===== src/rtl/print_pkg.sv =====
// Shared types and character constants for the printer queue.
package print_pkg;

    typedef enum logic [1:0] {S_IDLE, S_SEND, S_GAP} state_e;

    localparam logic [7:0] ASCII_LF    = 8'h0A;
    localparam logic [7:0] ASCII_CR    = 8'h0D;
    localparam logic [7:0] ASCII_SPACE = 8'h20;

    function automatic logic is_newline(input logic [7:0] b);
        return (b == ASCII_LF) || (b == ASCII_CR);
    endfunction

endpackage


===== src/rtl/print_queue_if.sv =====
// Character-in / transmitter-out bundle of the print queue.
interface print_queue_if #(
    parameter int unsigned DEPTH = 16
);
    localparam int unsigned LevelW = $clog2(DEPTH) + 1;

    logic [7:0]        char_in;
    logic              char_valid;
    logic              char_ready;
    logic              flush;
    logic [7:0]        byte_out;
    logic              set_byte;
    logic              done;
    logic [LevelW-1:0] level;
    logic              busy;

    // master: keyboard/host plus transmitter side; slave: the queue itself
    modport master (
        output char_in, char_valid, flush, done,
        input  char_ready, byte_out, set_byte, level, busy
    );

    modport slave (
        input  char_in, char_valid, flush, done,
        output char_ready, byte_out, set_byte, level, busy
    );

endinterface


===== src/rtl/print_queue_byte_fifo.sv =====
// Byte FIFO with occupancy count; flush has priority over push and pop.
module byte_fifo #(
    parameter int unsigned DEPTH = 16,
    localparam int unsigned AddrW = $clog2(DEPTH),
    localparam int unsigned LevelW = AddrW + 1
) (
    input  logic              clk,
    input  logic              rst,
    input  logic              push,
    input  logic [7:0]        din,
    input  logic              pop,
    input  logic              flush,
    output logic [7:0]        dout,
    output logic [LevelW-1:0] level,
    output logic              full,
    output logic              empty
);

    logic [7:0]        mem_q [DEPTH];
    logic [AddrW-1:0]  wr_ptr_q, rd_ptr_q;
    logic [LevelW-1:0] count_q;
    logic              do_push, do_pop;

    assign full    = (count_q == LevelW'(DEPTH));
    assign empty   = (count_q == '0);
    assign do_push = push && !full && !flush;
    assign do_pop  = pop && !empty && !flush;
    assign dout    = mem_q[rd_ptr_q];
    assign level   = count_q;

    always_ff @(posedge clk or posedge rst) begin
        if (rst) begin
            wr_ptr_q <= '0;
            rd_ptr_q <= '0;
            count_q  <= '0;
        end else if (flush) begin
            wr_ptr_q <= '0;
            rd_ptr_q <= '0;
            count_q  <= '0;
        end else begin
            // pointers wrap naturally because DEPTH is a power of two
            if (do_push) wr_ptr_q <= wr_ptr_q + AddrW'(1);
            if (do_pop)  rd_ptr_q <= rd_ptr_q + AddrW'(1);
            count_q <= count_q + LevelW'(do_push) - LevelW'(do_pop);
        end
    end

    always_ff @(posedge clk) begin
        if (do_push) mem_q[wr_ptr_q] <= din;
    end

endmodule


===== src/rtl/print_queue.sv =====
// Buffers characters for the serial printer, inserts automatic line feeds at
// LINE_WIDTH columns and paces bytes with an idle gap after each done.
module print_queue import print_pkg::*; #(
    parameter int unsigned DEPTH      = 16,
    parameter int unsigned LINE_WIDTH = 32,
    parameter int unsigned GAP_CYCLES = 50000
) (
    input logic         clk,
    input logic         rst,
    print_queue_if.slave bus
);

    localparam int unsigned LevelW  = $clog2(DEPTH) + 1;
    localparam int unsigned ColW    = $clog2(LINE_WIDTH + 1);
    localparam int unsigned GapW    = (GAP_CYCLES > 0) ? $clog2(GAP_CYCLES + 1) : 1;
    localparam int unsigned GapLast = (GAP_CYCLES > 0) ? GAP_CYCLES - 1 : 0;

    state_e            state_q, state_d;
    logic [7:0]        byte_q, byte_d;
    logic              pending_lf_q, pending_lf_d;
    logic [ColW-1:0]   column_q, column_d;
    logic [GapW-1:0]   gap_q, gap_d;
    logic              pop;
    logic [7:0]        head;
    logic [LevelW-1:0] fifo_level;
    logic              fifo_full, fifo_empty;

    byte_fifo #(
        .DEPTH (DEPTH)
    ) u_fifo (
        .clk   (clk),
        .rst   (rst),
        .push  (bus.char_valid),
        .din   (bus.char_in),
        .pop   (pop),
        .flush (bus.flush),
        .dout  (head),
        .level (fifo_level),
        .full  (fifo_full),
        .empty (fifo_empty)
    );

    always_ff @(posedge clk or posedge rst) begin
        if (rst) begin
            state_q      <= S_IDLE;
            byte_q       <= 8'h00;
            pending_lf_q <= 1'b0;
            column_q     <= '0;
            gap_q        <= '0;
        end else begin
            state_q      <= state_d;
            byte_q       <= byte_d;
            pending_lf_q <= pending_lf_d;
            column_q     <= column_d;
            gap_q        <= gap_d;
        end
    end

    always_comb begin
        state_d      = state_q;
        byte_d       = byte_q;
        pending_lf_d = pending_lf_q;
        column_d     = column_q;
        gap_d        = gap_q;
        pop          = 1'b0;
        unique case (state_q)
            S_IDLE: begin
                if (!fifo_empty || pending_lf_q) begin
                    state_d = S_SEND;
                    if (pending_lf_q) begin
                        byte_d = ASCII_LF;
                    end else if (column_q == ColW'(LINE_WIDTH) && head != ASCII_LF) begin
                        // head stays queued; it follows the inserted LF
                        byte_d       = ASCII_LF;
                        pending_lf_d = 1'b1;
                    end else begin
                        byte_d = head;
                        pop    = 1'b1;
                    end
                end
            end
            S_SEND: begin
                if (bus.done) begin
                    state_d      = (GAP_CYCLES > 0) ? S_GAP : S_IDLE;
                    pending_lf_d = 1'b0;
                    if (is_newline(byte_q)) begin
                        column_d = '0;
                    end else if (byte_q >= ASCII_SPACE && column_q != ColW'(LINE_WIDTH)) begin
                        column_d = column_q + ColW'(1);
                    end
                end
            end
            S_GAP: begin
                if (gap_q == GapW'(GapLast)) begin
                    gap_d   = '0;
                    state_d = S_IDLE;
                end else begin
                    gap_d = gap_q + GapW'(1);
                end
            end
            default: state_d = S_IDLE;
        endcase
    end

    assign bus.char_ready = !fifo_full;
    assign bus.byte_out   = byte_q;
    assign bus.set_byte   = (state_q == S_SEND);
    assign bus.level      = fifo_level;
    assign bus.busy       = (state_q != S_IDLE);

endmodule


===== src/flat_wrapper.sv =====
// flat-port wrapper written by rule: the top's interface ports become plain ports
module print_queue_flat import print_pkg::*;
#(
    parameter int unsigned DEPTH      = 16,
    parameter int unsigned LINE_WIDTH = 32,
    parameter int unsigned GAP_CYCLES = 50000
)
  (clk, rst, bus_char_in, bus_char_valid, bus_flush, bus_done, bus_char_ready, bus_byte_out, bus_set_byte, bus_level, bus_busy);
  print_queue_if #(.DEPTH(DEPTH)) bus_i ();
  input logic clk;
  input logic rst;
  input wire logic [$bits(bus_i.char_in)-1:0] bus_char_in;
  input wire logic [$bits(bus_i.char_valid)-1:0] bus_char_valid;
  input wire logic [$bits(bus_i.flush)-1:0] bus_flush;
  input wire logic [$bits(bus_i.done)-1:0] bus_done;
  output wire logic [$bits(bus_i.char_ready)-1:0] bus_char_ready;
  output wire logic [$bits(bus_i.byte_out)-1:0] bus_byte_out;
  output wire logic [$bits(bus_i.set_byte)-1:0] bus_set_byte;
  output wire logic [$bits(bus_i.level)-1:0] bus_level;
  output wire logic [$bits(bus_i.busy)-1:0] bus_busy;
  assign bus_i.char_in = bus_char_in;
  assign bus_i.char_valid = bus_char_valid;
  assign bus_i.flush = bus_flush;
  assign bus_i.done = bus_done;
  assign bus_char_ready = bus_i.char_ready;
  assign bus_byte_out = bus_i.byte_out;
  assign bus_set_byte = bus_i.set_byte;
  assign bus_level = bus_i.level;
  assign bus_busy = bus_i.busy;
  print_queue #(.DEPTH(DEPTH), .LINE_WIDTH(LINE_WIDTH), .GAP_CYCLES(GAP_CYCLES)) u_core (.clk(clk), .rst(rst), .bus(bus_i));
endmodule

===== config.mk =====
export PLATFORM = ihp-sg13g2
export DESIGN_NAME = print_queue_flat
export DESIGN_NICKNAME = d
export VERILOG_FILES = /design/src/rtl/print_pkg.sv /design/src/rtl/print_queue_if.sv /design/src/rtl/print_queue_byte_fifo.sv /design/src/rtl/print_queue.sv /design/src/flat_wrapper.sv
export SDC_FILE = /design/constraint.sdc
export NUM_CORES = 1
export LEC_CHECK = 0
export CAP_MARGIN = 5
export CORE_MARGIN = 22
export CORE_UTILIZATION = 35
export DETAILED_ROUTE_END_ITERATION = 7
export DONT_BUFFER_PORTS = 1
export GPL_TIMING_DRIVEN = 1
export PLACE_DENSITY = 0.54
export SLEW_MARGIN = 25
export SYNTH_ARGS = -nofsm -noshare
export SYNTH_HDL_FRONTEND = slang
export SYNTH_HIERARCHICAL = 1
export SYNTH_SLANG_ARGS = --single-unit
export TNS_END_PERCENT = 100

===== constraint.sdc =====
create_clock -name clk -period 2.5 [get_ports clk]
set_input_delay 0.5 -clock clk [delete_from_list [all_inputs] [get_ports clk]]
set_output_delay 0.5 -clock clk [all_outputs]
set_load 0.01 [all_outputs]

[Word level (Yosys, flattened, before mapping)]
Memory sizes are Yosys's and may differ from the RTL's.
Index checks and enable logic that the tools add are counted.
Word-level totals
  flip-flop bits (word level): 46
  RAM bits: 128
  memories: 1
Memory list
  u_core.u_fifo.mem_q: depth 16, bits a word 8, read ports 1, clocked after memory_dff 0, write ports 1, line print_queue_byte_fifo.sv:19  | logic [7:0] mem_q [DEPTH];
Cells by class
  add/subtract/negate cells: 6
  $lt $le $gt $ge: 1
  equality and inequality tests: 12
  multiplexer cells: 25
  reduce and logical (&&, ||, !) cells: 22
Operators with widths (number)
  adder 16 x 1 -> 16 bit, second input constant: 1
  == test 16 bit, second input constant: 1
  == test 8 x 4 -> 1 bit, second input constant: 2
  2-to-1 mux 16 bit: 1
  2-to-1 mux 4 bit: 4
  2-to-1 mux 8 bit: 2
  2-to-1 mux 6 bit: 2
  2-to-1 mux 1 bit: 10
  nonzero test 2 bit: 5
  AND reduction 3 bit: 3
  adder 4 x 1 -> 4 bit, second input constant: 2
  >= comparator 8 x 6 -> 1 bit, second input constant: 1
  inequality test 8 x 4 -> 1 bit, second input constant: 1
  adder 6 x 1 -> 6 bit, second input constant: 1
  == test 6 bit, second input constant: 1
  logical AND 1 bit: 6
  2-to-1 mux 2 bit: 3
  inequality test 6 bit, second input constant: 1
  case mux 2 bit (3 select lines): 1
  adder 5 x 1 -> 5 bit: 1
  == test 5 bit, second input constant: 1
  logical NOT 5 bit: 1
  2-to-1 mux 5 bit: 1
  subtractor 5 x 1 -> 5 bit: 1
  other kinds (9): 13

[Depth between registers and ports, before layout]
Gate-level depths: netlist of the first run.
An unclocked memory read counts as a cell.
  word-level depth: 11
  mapped depth: 16

[By module]
The synthesis of the first run kept the hierarchy.
Modules (own cells, without submodules)
  byte_fifo: times used 1, cells an instance 488, area each 12482.5 sq um, sequential area each 6907.4 sq um
  print_queue: times used 1, cells an instance 188, area each 3098.8 sq um, sequential area each 1616.6 sq um

[Worst setup path before layout of the first run]
Ideal clock, no wire load.
  kind: register -> register
  start: reg u_core.u_fifo.rd_ptr_q[1]
  end: reg u_core.u_fifo.count_q[2] (netlist: u_core/u_fifo/level[2])
  data arrival time: 2.142 ns
  setup slack: 0.240 ns
  cell stages (with the launch flop): 16
  path buffers: 4
  period minus slack after synthesis: 2.260 ns
  path through: dfrbpq_1 -> buf_2 -> buf_2 -> mux4_1 -> a22oi_1 -> nand2_1 -> nor2b_1 -> nand4_1 -> a21o_1 -> buf_2 -> inv_1 -> buf_1 -> nor2b_1 -> nand3_1 -> mux2_1 -> mux2_1
On the way
  word-level cells in the longest chain between the ends: 11
RTL lines
  start: declaration: line print_queue_byte_fifo.sv:20  | logic [AddrW-1:0] wr_ptr_q, rd_ptr_q;
  start signal: assignment: line print_queue_byte_fifo.sv:43  | if (do_pop) rd_ptr_q <= rd_ptr_q + AddrW'(1);
  memory read (16 x 8 bit)
  net u_core.head[2]: line print_queue.sv:24  | logic [7:0] head;
  inequality test 8 x 4 -> 1 bit: line print_queue.sv:72  | end else if (column_q == ColW'(LINE_WIDTH) && head != ASCII_LF) begin
  logical AND 1 bit: line print_queue.sv:72
  2-to-1 mux 1 bit: line print_queue.sv:72
  2-to-1 mux 1 bit: line print_queue.sv:70  | if (pending_lf_q) begin
  2-to-1 mux 1 bit: line print_queue.sv:68  | if (!fifo_empty || pending_lf_q) begin
  2-to-1 mux 1 bit: line print_queue.sv:66  | unique case (state_q)
  net u_core.pop: line print_queue.sv:23  | logic pop;
  logical AND 1 bit (2 in series): line print_queue_byte_fifo.sv:27  | assign do_pop = pop && !empty && !flush;
  subtractor 5 x 1 -> 5 bit: line print_queue_byte_fifo.sv:44  | count_q <= count_q + LevelW'(do_push) - LevelW'(do_pop);
  2-to-1 mux 5 bit: line print_queue_byte_fifo.sv:36  | end else if (flush) begin
  end signal: assignment: line print_queue_byte_fifo.sv:44
  end: declaration: line print_queue_byte_fifo.sv:21  | logic [LevelW-1:0] count_q;
The timed path passes the listed nets, and every way through them passes these cells.
A chain may end at the register's enable or synchronous reset.

[Final worst setup path of the first run]
  start: reg u_core.u_fifo.rd_ptr_q[1]
  end: reg u_core.u_fifo.rd_ptr_q[2]
On the way
  word-level cells in the longest chain between the ends: 10
  elaborated cells between the ends (all ways): 13
RTL lines (line)
  memory read (16 x 8 bit)
  net u_core.head[4]: print_queue.sv:24
  inequality test 8 x 4 -> 1 bit: print_queue.sv:72
  logical AND 1 bit: print_queue.sv:72
  2-to-1 mux 1 bit: print_queue.sv:72
  2-to-1 mux 1 bit: print_queue.sv:70
  2-to-1 mux 1 bit: print_queue.sv:68
  2-to-1 mux 1 bit: print_queue.sv:66
  net u_core.pop: print_queue.sv:23
  logical AND 1 bit (2 in series): print_queue_byte_fifo.sv:27
  nonzero test 2 bit (no source line)
The timed path passes the listed nets, and every way through them passes these cells. The select of a mux whose other input is x is not followed.

==> summary.md, run 1 <==
| Metric | Value |
|---|---|
| Run status | `finished, violations left` |
| Violations in the final reports | `fanout limit` |
| Critical path, cell by cell | `buf_1 > mux4_1 > a22oi_1 > nand2_1 > nor2b_1 > nand4_1 > a21o_1 > inv_1 > buf_2 > buf_1 > nand3_1 > or3_1 > a21oi_1` |
| Number of max-fanout violations in the final report | `1` |
| Register area | `0.00852 mm²` |
| Vias per std cell | `between 6 and 7` |
| Crit-path slowest cell | `sg13g2_dfrbpq_1` |
| Start-to-end type of the worst setup path | `flip-flop to flip-flop` |
| Number of buffers added by the clock tree synthesis step | `between 40 and 50` |
| Latest clock arrival within the worst-skew pair | `0.38 ns` |
| Number of global-route vias before repair | `roughly 5.7k` |
| Critical Path Sink Type | `flip-flop` |
| GR Util Metal4 | `less than 1%` |
| Global route total overflow | `0` |
| Multi-input gate area in the final layout | `0.00611 mm²` |
| Data required, critical path | `about 2.7 ns` |
| Clock-pin slew reported for the worst setup and hold paths after clock tree synthesis | `0.03 ns` |
| Routed length on Metal3 | `roughly 13000 µm` |
| Highest ir drop seen on vdd | `6280 µV` |
| GR Layer Usage Metal3 | `9.68%` |
| Net count, final | `851` |
| Part of the total power dissipated in sequential elements | `56.4%` |
| Yosys reg bits | `174` |
| Cell types occupying the most area after synthesis | `sg13g2_dfrbpq_1, sg13g2_mux2_1, sg13g2_mux4_1, sg13g2_o21ai_1, sg13g2_nand2_1` |
| Antenna-violating nets left | `0` |
| Detail Route Metal4 WL | `340 µm` |
| Final critical-path share of the clock period | `92.0%` |
| Share of total power in combinational logic | `3.7%` |
| Half-perimeter wire length after placement | `19500 µm` |
| Die Outline Area | `0.0650 mm²` |
| Die Wd | `255 µm` |
| Site row count | `55` |
| Proportion of synthesized chip area in sequential cells | `54.7%` |
| Arrival @ worst endpoint | `2.54 ns` |
| CTS tree | `done` |
| Startpoint type of the worst setup path | `flip-flop` |
| Most numerous cell on the critical path | `sg13g2_buf_1` |
| Busiest layer in global routing | `Metal2` |
| Sum Neg Setup Slack | `0 ns` |
| Fin crit period | `2.30 ns` |
| Static leakage | `1740 nW` |
| CTS Root Buffer Type | `sg13g2_buf_8` |
| Post-route DRC violation count | `0` |
| Input/output buffers | `0` |
| Number of diodes added for antenna fixing | `0` |
| Number of failing setup endpoints in the final timing report | `0` |
| Cell type with the largest total area after synthesis | `sg13g2_dfrbpq_1` |
| Vias after detailed routing | `between 5k and 6k` |
| Metal2 track demand over resource | `13.1%` |
| Number of well-tap cells placed | `0` |
| Most used standard cells in the synthesized netlist | `sg13g2_dfrbpq_1, sg13g2_mux2_1, sg13g2_nand2_1, sg13g2_buf_1, sg13g2_mux4_1` |
| Maximum buffer depth of the clock tree | `3` |
| H-Tree Level Count | `5` |
| Final Max Tran Viols | `0` |
| Number of resized instances in the post-cts repair step | `0` |
| Biggest fanout along the worst timing path | `8` |
| Switching share of power | `15.7%` |
| Cell count after synthesis | `676` |
| Global-route wire length before repair | `41400 µm` |
| Post-Route WL | `27200 µm` |
| Netlist area before placement | `about 0.016 mm²` |
| Height of the chip | `255 µm` |
| Slew at the pin closest to its max-slew limit | `1.12 ns` |
| Number of max-cap violations | `0` |
| Total power divided by cell area | `404 mW/mm²` |
| Hold-fix buffer count after cts | `0` |
| Net Switching | `1.13 mW` |
| Clk network pwr share | `39.9%` |
| Most common flop cell mapped by yosys | `sg13g2_dfrbpq_1` |
| Yosys warnings | `5` |
| Number of I/O pins | `29` |
| Area share of the largest cell type after synthesis | `54.7%` |
| Final Wtd Congestion | `0.505` |
| Num Clock Sinks | `174` |
| Post-route clock skew | `roughly 0.017 ns` |
| Placeable Area | `0.0438 mm²` |
| Share of post-route cells with drive strength above 1 | `8.35%` |
| Worst hold path class | `input pin to flip-flop` |
| Maximum achievable frequency | `435 MHz` |
| Number of distinct library cell variants in the gate-level netlist after synthesis | `36` |
| Metal2 routed wirelength after detailed routing | `13900 µm` |
| Worst-case headroom to the max-slew limit | `55.3%` |
| Average instance area after synthesis | `23.1 µm²` |
| Setup Fix Bufs, Post-CTS | `0` |
| Delay of the slowest cell on the worst path | `0.36 ns` |
| Global-route usage over all layers | `under 10%` |
| First-pass iteration count of the detailed router | `4` |
| Wire length per cell after detailed routing | `32.0 µm` |
| Fill cell count | `2559` |
| Unrepaired setup endpoints after global routing | `no` |
| Final hold violations | `0` |
| Internal portion of total power | `approximately 6 mW` |
| Starting DRC count in detailed routing | `168` |
| Maximum number of pins on one net before global-route repair | `18` |
| Area Growth Syn to Fin | `13.8%` |
| Antenna violations before repair | `0` |
| Count leader, synth | `sg13g2_dfrbpq_1` |
| Initial cell density of the core | `35.6%` |
| Layout Utilization | `40.5%` |
-- layer usage --
metal	part of all wire [%]	vias to the layer above
Metal1	-	2802
Metal3	48	42
Metal5	0.096	-
Metal2	51	2416
Metal4	1.3	4
-- cell usage in the layout, fill, tap and decap left out, types with 3 or more instances in the layout --
master           count
sg13g2_nor2_1       28
sg13g2_a21oi_1      13
sg13g2_tiehi       128
sg13g2_buf_8        38
sg13g2_mux2_1      134
sg13g2_buf_16       16
sg13g2_nand2_1      37
sg13g2_nand2b_1      8
sg13g2_a22oi_1      21
sg13g2_and2_1        3
sg13g2_mux4_1       32
sg13g2_nor2b_1      12
sg13g2_nand3b_1      3
sg13g2_dfrbpq_1    174
sg13g2_nand4_1      14
sg13g2_inv_1        37
sg13g2_nor3_2        8
sg13g2_a21o_1        3
sg13g2_or2_1         3
sg13g2_buf_2         4
sg13g2_o21ai_1      30
sg13g2_nor3_1        4
sg13g2_nor4_1       10
sg13g2_or4_1         4
sg13g2_or3_1         8
sg13g2_xnor2_1      15
sg13g2_nand3_1      13
sg13g2_buf_1        40
-- worst max-delay path: cells and delay by family (launching register included) --
kind	cells	cell delay [ns]
AOI/OAI and AO/OA	3	0.37
buffers and inverters	4	0.54
DFF	1	0.36
muxes	1	0.28
and+or+nand+nor	5	0.63
-- final cells by class --
type,instances,area share (%)
Clock buffer,49,8.48
Clock inverter,14,0.430
Inverter,23,0.706
Multi-Input combinational cell,412,34.5
Sequential cell,174,48.1
Tie cell,128,5.24
Timing Repair Buffer,50,2.59
-- state kept, by name, indices dropped and copies added, names as in the netlist --
| name | flops |
|---|---|
| u_core/u_fifo/mem_q | 128 |
| u_core/gap_q | 16 |
| u_core/bus.byte_out | 8 |
| u_core/column_q | 6 |
| u_core/u_fifo/level | 5 |
| u_core/u_fifo/rd_ptr_q | 4 |
| u_core/u_fifo/wr_ptr_q | 4 |
| u_core/state_q | 2 |
| u_core/pending_lf_q | 1 |
-- worst paths after layout --
path | endpoint | slack, ns | from | depth (start not counted)
min | u_core/u_fifo/wr_ptr_q[1] | 0.19 | bus_flush | 1
max | u_core/u_fifo/rd_ptr_q[2] | 0.20 | u_core/u_fifo/rd_ptr_q[1] | 13
min in group asynchronous | u_core/u_fifo/level[2] | 0.40 | rst | 1
max reg2reg | u_core/u_fifo/rd_ptr_q[2] | 0.20 | u_core/u_fifo/rd_ptr_q[1] | 13
max in group asynchronous | u_core/gap_q[6] | 1.56 | rst | 3
min reg2reg | u_core/gap_q[13] | 0.30 | u_core/gap_q[13] | 1
-- logic make-up after synthesis --
| family | synth area share [%] |
|---|---|
| compound gates | 4.30 |
| flops | 54.7 |
| mux | 23.4 |
| simple gates | 9.99 |
| xor+xnor | 1.49 |
| buf+inv | 6.03 |
| other cells | 0.0466 |
-- power groups by stage --
stage	Clock [mW]	Sequential [mW]	Combinational [mW]
floorplan	0	4.04	0.247
global placement	0	4.07	0.267
detailed placement	0	4.07	0.266
CTS	2.89	4.03	0.267
global route	3.02	4.04	0.297
finish	2.85	4.04	0.267
-- stage by stage --
stage               hold slack [ns]  setup slack [ns]  power (mW)  instance area [µm²]  instances
global route                  0.172           0.00925        7.37                17700        850
finish                        0.187             0.199        7.16                17700        850
global placement              0.292             0.222        4.33                16100        787
detailed placement            0.290             0.202        4.33                16100        787
floorplan                     0.268             0.240        4.29                16500        803
CTS                           0.186             0.201        7.19                17700        850
Note: power is estimated with default switching activity, not from simulation.
==> inputs of run 2 (changes only) <==
--- a/config.mk
+++ b/config.mk
@@ -12,6 +12,7 @@
 export DONT_BUFFER_PORTS = 1
 export GPL_TIMING_DRIVEN = 1
 export PLACE_DENSITY = 0.54
+export RECOVER_POWER = 50
 export SLEW_MARGIN = 25
 export SYNTH_ARGS = -nofsm -noshare
 export SYNTH_HDL_FRONTEND = slang
==> run 2 against run 1 <==
Against the previous run: the run still ends with fanout limit unresolved; largest power group unchanged; wire length about the same; clock skew about the same; cell count unchanged.
==> summary.md, run 2 (same netlist as run 1, synthesis figures left out) <==
| Metric | Value |
|---|---|
| CTS tree | `done` |
| Final critical-path share of the clock period | `roughly 92%` |
| H-Tree Level Count | `5` |
| Most common library cell in the layout ignoring fill and taps | `sg13g2_dfrbpq_1` |
| Global route total overflow | `0` |
| Post-route clock skew | `0.0177 ns` |
| Worst hold path class | `input pin to flip-flop` |
| Total instance count after detailed placement | `roughly 800` |
| Global-route usage over all layers | `5.66%` |
| Sum Neg Setup Slack | `0 ns` |
| Total stage count of the critical path | `13` |
| Wire length per cell after detailed routing | `32.0 µm` |
| Data required, critical path | `2.74 ns` |
| Num Clock Sinks | `about 170` |
| Highest ir drop seen on vdd | `approximately 6300 µV` |
| Number of diodes added for antenna fixing | `0` |
| Share of total power in combinational logic | `under 10%` |
| Number of failing setup endpoints in the final timing report | `0` |
| Total power divided by cell area | `405 mW/mm²` |
| Largest delay share family, worst path | `simple AND/OR/NAND/NOR gates` |
| Final hold violations | `0` |
| Antenna-violating nets left | `0` |
| Net Switching | `1.12 mW` |
| Delay of the slowest cell on the worst path | `0.36 ns` |
| Starting DRC count in detailed routing | `about 160` |
| Metal2 routed wirelength after detailed routing | `13900 µm` |
| Area Growth Syn to Fin | `13.4%` |
| Switching share of power | `between 10% and 20%` |
| Start-to-end type of the worst setup path | `flip-flop to flip-flop` |
| Half-perimeter wire length after placement | `19500 µm` |
| Input/output buffers | `0` |
| First-pass iteration count of the detailed router | `4` |
| Number of flip-flops under the largest register name | `128` |
| Hold-fix buffer count after cts | `0` |
| Net count, final | `851` |
| Number of max-cap violations | `0` |
| Logic depth of the worst register-to-register path | `13` |
| Internal portion of total power | `6.03 mW` |
| Initial cell density of the core | `35.6%` |
| Vias per std cell | `6.17` |
| Detail Route Metal4 WL | `304 µm` |
| Maximum achievable frequency | `435 MHz` |
| Die Outline Area | `0.0650 mm²` |
| Non-filler instance count after layout | `850` |
| Latest clock arrival within the worst-skew pair | `0.38 ns` |
| Setup Fix Bufs, Post-CTS | `0` |
| Antenna violations before repair | `0` |
| Number of max-fanout violations in the final report | `1` |
| Most frequent cells in the layout | `sg13g2_dfrbpq_1, sg13g2_mux2_1, sg13g2_tiehi, sg13g2_buf_1, sg13g2_buf_8` |
| Crit-path slowest cell | `sg13g2_dfrbpq_1` |
| Fin crit period | `2.30 ns` |
| Critical Path Sink Type | `flip-flop` |
| Final Wtd Congestion | `0.505` |
| Die Wd | `255 µm` |
| Static leakage | `1740 nW` |
| Post-Route WL | `27200 µm` |
| Slew at the pin closest to its max-slew limit | `roughly 1.1 ns` |
| Worst path bufs/invs | `4` |
| Clock-pin slew reported for the worst setup and hold paths after clock tree synthesis | `0.03 ns` |
| Critical path origin | `u_core/u_fifo/rd_ptr_q[1]` |
| Worst hold path stage count | `1` |
| Site row count | `55` |
| Biggest fanout along the worst timing path | `8` |
| Arrival @ worst endpoint | `2.54 ns` |
| Final Max Tran Viols | `0` |
| Number of resized instances in the post-cts repair step | `0` |
| Vias after detailed routing | `roughly 5.2k` |
| Global-route wire length before repair | `41400 µm` |
| Number of well-tap cells placed | `0` |
| Number of I/O pins | `29` |
| Number of buffers added by the clock tree synthesis step | `49` |
| Worst-case headroom to the max-slew limit | `between 50% and 60%` |
| Startpoint type of the worst setup path | `flip-flop` |
| Critical path, cell by cell | `buf_1 > mux4_1 > a22oi_1 > nand2_1 > nor2b_1 > nand4_1 > a21o_1 > inv_1 > buf_2 > buf_1 > nand3_1 > or3_1 > a21oi_1` |
| Maximum buffer depth of the clock tree | `3` |
| Maximum number of pins on one net before global-route repair | `18` |
| Run status | `finished, violations left` |
| Launch instance of the worst register-to-register path | `u_core/u_fifo/rd_ptr_q[1]` |
| Min-Delay Startpoint | `bus_flush` |
| Post-route DRC violation count | `0` |
| Part of the total power dissipated in sequential elements | `56.4%` |
| Violations in the final reports | `fanout limit` |
| Share of post-route cells with drive strength above 1 | `7.41%` |
| Most numerous cell on the critical path | `sg13g2_buf_1` |
| Largest Register | `u_core/u_fifo/mem_q` |
| Height of the chip | `255 µm` |
| CTS Root Buffer Type | `sg13g2_buf_8` |
| Placeable Area | `0.0438 mm²` |
| Unrepaired setup endpoints after global routing | `no` |
| Number of global-route vias before repair | `5737` |
| Routed length on Metal3 | `12900 µm` |
| Clk network pwr share | `39.9%` |
## run 2: changes by cell type in the layout (fill, tap and decap cells not counted)
cell	change
sg13g2_nor4_2	-1
sg13g2_nor4_1	+1
sg13g2_buf_2	-1
sg13g2_buf_1	+1
sg13g2_a21oi_2	-1
sg13g2_a21oi_1	+1
sg13g2_nor3_2	-5
sg13g2_nor3_1	+5
## run 2: power by group through the flow
stage / Sequential (mW) / Clock [mW] / Combinational [mW]
final: 4.03 / 2.85 / 0.265
after global routing: 4.04 / 3.02 / 0.296
after CTS: 4.03 / 2.89 / 0.267
after detailed placement: 4.07 / 0 / 0.266
after global placement: 4.07 / 0 / 0.267
after floorplan: 4.04 / 0 / 0.247
## run 2: worst paths after layout
| check | end | slack (ns) |
|---|---|---|
| hold reg to reg | u_core/pending_lf_q | 0.30 |
| min in group asynchronous | u_core/u_fifo/level[2] | 0.40 |
| hold / removal | u_core/u_fifo/wr_ptr_q[1] | 0.19 |
| max in group asynchronous | u_core/gap_q[6] | 1.55 |
| setup reg to reg | u_core/u_fifo/rd_ptr_q[2] | 0.20 |
| setup / recovery | u_core/u_fifo/rd_ptr_q[2] | 0.20 |
## run 2: cell type report
cell class | count | area, µm²
Sequential cell | 174 | 8520
Clock inverter | 14 | 76.2
Clock buffer | 49 | 1500
Multi-Input combinational cell | 412 | 6060
Timing Repair Buffer | 50 | 457
Inverter | 23 | 125
Fill cell | 2567 | 26100
Tie cell | 128 | 929
## run 2: per-stage QoR
| stage | cell area (µm²) | power [mW] | utilization (%) | hold WS [ns] | setup slack [ns] |
|---|---|---|---|---|---|
| 5_1_grt | 17700 | 7.36 | 40.3 | 0.172 | 0.00925 |
| 2_1_floorplan | 16500 | 4.29 | - | 0.268 | 0.240 |
| 6_report | 17700 | 7.15 | 40.3 | 0.187 | 0.200 |
| 4_1_cts | 17700 | 7.19 | 40.5 | 0.186 | 0.201 |
| 3_5_place_dp | 16100 | 4.33 | 36.9 | 0.290 | 0.202 |
| 3_3_place_gp | 16100 | 4.33 | 36.9 | 0.292 | 0.222 |
## run 2: metal layers
layer	vias up	part of all wire (%)	GRT usage [%]
Metal5	-	0.096	0
Metal4	4	1.1	0.141
Metal3	35	48	9.68
Metal2	2404	51	13.1
Metal1	2803	-	-
==> inputs of run 3 (changes only) <==
--- a/config.mk
+++ b/config.mk
@@ -8,6 +8,7 @@
 export CAP_MARGIN = 5
 export CORE_MARGIN = 22
 export CORE_UTILIZATION = 35
+export CTS_BUF_LIST = sg13g2_buf_8
 export DETAILED_ROUTE_END_ITERATION = 7
 export DONT_BUFFER_PORTS = 1
 export GPL_TIMING_DRIVEN = 1
==> constraint.sdc (replaced) <==
create_clock -name clk -period 2.5 [get_ports clk]
set_input_delay 0.25 -clock clk [delete_from_list [all_inputs] [get_ports clk]]
set_output_delay 0.25 -clock clk [all_outputs]
set_load 0.01 [all_outputs]
==> run 3 against run 2 <==
Against the previous run: the flow still finishes with violations (fanout limit); wire length unchanged; power down 7.9%; fmax down 0.65%; non-clock buffer count unchanged; cell area down 1.8%; combinational power up 3%; register-to-register slack about the same; clock skew down 0.011 ns; sequential cell count unchanged; critical path depth down 1.
==> summary.md, run 3 (same netlist as run 1, synthesis figures left out) <==
| Metric | Value |
|---|---|
| Run status | `finished, violations left` |
| Violations in the final reports | `fanout limit` |
| Global-route usage over all layers | `5.66%` |
| Number of diodes added for antenna fixing | `0` |
| Die Outline Area | `0.0650 mm²` |
| Number of max-fanout violations in the final report | `1` |
| Share of post-route cells with drive strength above 1 | `under 10%` |
| Vias per std cell | `approximately 6.3` |
| Global route total overflow | `0` |
| H-Tree Level Count | `5` |
| CTS tree | `done` |
| Number of failing setup endpoints in the final timing report | `0` |
| Worst hold path stage count | `1` |
| Data required, critical path | `~2.7 ns` |
| Final hold violations | `0` |
| Critical Path Sink Type | `flip-flop` |
| Number of global-route vias before repair | `5696` |
| Net count, final | `851` |
| Final critical-path share of the clock period | `92.6%` |
| Number of I/O pins | `29` |
| Critical path, cell by cell | `buf_1 > mux4_1 > a22oi_1 > nand2_1 > nor2b_1 > nand4_1 > a21o_1 > inv_1 > nor2b_1 > nand3_1 > mux2_1 > mux2_1` |
| Setup Fix Bufs, Post-CTS | `0` |
| Total power divided by cell area | `380 mW/mm²` |
| Most frequent cells in the layout | `sg13g2_dfrbpq_1, sg13g2_mux2_1, sg13g2_tiehi, sg13g2_buf_8, sg13g2_buf_1` |
| Delay of the slowest cell on the worst path | `0.36 ns` |
| Launch instance of the worst register-to-register path | `u_core/u_fifo/rd_ptr_q[1]` |
| Height of the chip | `255 µm` |
| Post-route DRC violation count | `0` |
| Worst-case headroom to the max-slew limit | `57.0%` |
| End point of the worst hold path | `u_core/u_fifo/wr_ptr_q[1]` |
| Starting DRC count in detailed routing | `approximately 180` |
| Detail Route Metal4 WL | `287 µm` |
| Latest clock arrival within the worst-skew pair | `0.30 ns` |
| Unrepaired setup endpoints after global routing | `no` |
| Placeable Area | `0.0438 mm²` |
| Antenna violations before repair | `0` |
| Area Growth Syn to Fin | `11.4%` |
| Initial cell density of the core | `between 30 and 40%` |
| Fill cell count | `2620` |
| Clock-pin slew reported for the worst setup and hold paths after clock tree synthesis | `0.03 ns` |
| Num Clock Sinks | `174` |
| Highest ir drop seen on vdd | `6660 µV` |
| Slew at the pin closest to its max-slew limit | `roughly 1.1 ns` |
| Number of max-cap violations | `0` |
| Static leakage | `1750 nW` |
| Antenna-violating nets left | `0` |
| Logic depth of the worst register-to-register path | `12` |
| Worst hold path class | `input pin to flip-flop` |
| Largest delay share family, worst path | `simple AND/OR/NAND/NOR gates` |
| Startpoint type of the worst setup path | `flip-flop` |
| Input/output buffers | `0` |
| Arrival @ worst endpoint | `2.50 ns` |
| Endpoint of the lowest-slack register-to-register path | `u_core/u_fifo/level[2]` |
| Crit-path slowest cell | `sg13g2_dfrbpq_1` |
| Sum Neg Setup Slack | `0 ns` |
| Routed length on Metal3 | `12900 µm` |
| Number of flip-flops under the largest register name | `128` |
| CTS Root Buffer Type | `sg13g2_buf_8` |
| Largest Register | `u_core/u_fifo/mem_q` |
| Site row count | `55` |
| Final Wtd Congestion | `0.505` |
| Maximum number of pins on one net before global-route repair | `18` |
| Post-Route WL | `27200 µm` |
| Half-perimeter wire length after placement | `~19000 µm` |
| Vias after detailed routing | `5332` |
| Biggest fanout along the worst timing path | `7` |
| Slack of the worst reg-to-reg path | `0.18 ns` |
| Most common library cell in the layout ignoring fill and taps | `sg13g2_dfrbpq_1` |
| Global-route wire length before repair | `41600 µm` |
| Final Max Tran Viols | `0` |
| Maximum buffer depth of the clock tree | `3` |
| Number of buffers added by the clock tree synthesis step | `49` |
| Wire length per cell after detailed routing | `32.0 µm` |
| Fin crit period | `~2.3 ns` |
| Worst path bufs/invs | `2` |
| Number of well-tap cells placed | `0` |
| Min-Delay Startpoint | `bus_flush` |
| Metal2 routed wirelength after detailed routing | `14000 µm` |
| Maximum achievable frequency | `about 430 MHz` |
| First-pass iteration count of the detailed router | `4` |
| Layout Utilization | `between 30% and 40%` |
| Start-to-end type of the worst setup path | `flip-flop to flip-flop` |
| Die Wd | `approximately 260 µm` |
| Post-route clock skew | `0.00713 ns` |
-- run 3: cell types whose count changed in the layout (fill, tap and decap cells not counted), sizes merged --
cell | previous run | this run
buf | 99 | 97
dlygate4sd3 | 0 | 2
-- run 3: final cells by class --
cell class,count,area [µm²],share of cell area [%]
Timing Repair Buffer,50,474,2.73
Clock buffer,49,1160,6.66
Clock inverter,14,76.2,0.439
Inverter,23,125,0.721
Multi-Input combinational cell,412,6070,35.0
Tie cell,128,929,5.35
Sequential cell,174,8520,49.1
-- run 3: routing by layer --
layer   up-vias  share of wire [%]  track usage, %
Metal3       47                 48            9.76
Metal1     2802                  -               -
Metal5        -                  0               0
Metal4        0                1.1               0
Metal2     2483                 51            13.2
-- run 3: repair_timing --
| action | CTS | global route |
|---|---|---|
| endpoints found under the hold margin | 0 | 2 |
| resized for setup | 0 | 0 |
| setup endpoints to repair | 0 | 0 |
| hold buffers | 0 | 2 |
-- run 3: worst reg2reg max path: cells and delay by family (launching register included) --
| family | cells | stage delay, ns |
|---|---|---|
| simple gates | 5 | 0.70 |
| buf+inv | 2 | 0.29 |
| flops | 1 | 0.36 |
| mux | 3 | 0.56 |
| compound gates | 2 | 0.29 |
-- run 3: per-stage QoR --
stage	std cells	power (mW)	setup slack [ns]	hold WS, ns	instance area [µm²]
global placement	785	4.34	0.223	0.290	16100
finish	850	6.59	0.185	0.00697	17400
CTS	848	6.62	0.195	0.00912	17400
floorplan	803	4.29	0.240	0.268	16500
global route	850	6.78	0.00948	0.00183	17400
detailed placement	785	4.33	0.208	0.290	16100
-- run 3: power breakdown --
part           switching (mW)  internal (mW)
clock network           0.832           1.45
logic                   0.127          0.145
registers              0.0624           3.97
-- run 3: how the worst max path moves through the flow --
stage / startpoint / cells after the start / to
final: u_core/u_fifo/rd_ptr_q[1] / 12 / u_core/u_fifo/level[2]
after CTS: u_core/u_fifo/rd_ptr_q[1] / 12 / u_core/u_fifo/level[2]
after detailed placement: u_core/u_fifo/rd_ptr_q[1] / 12 / u_core/u_fifo/level[2]
after floorplan: u_core/u_fifo/rd_ptr_q[1] / 15 / u_core/u_fifo/level[2]
after global routing: u_core/u_fifo/rd_ptr_q[0] / 13 / u_core/u_fifo/level[3]
after global placement: u_core/u_fifo/rd_ptr_q[1] / 12 / u_core/u_fifo/level[2]
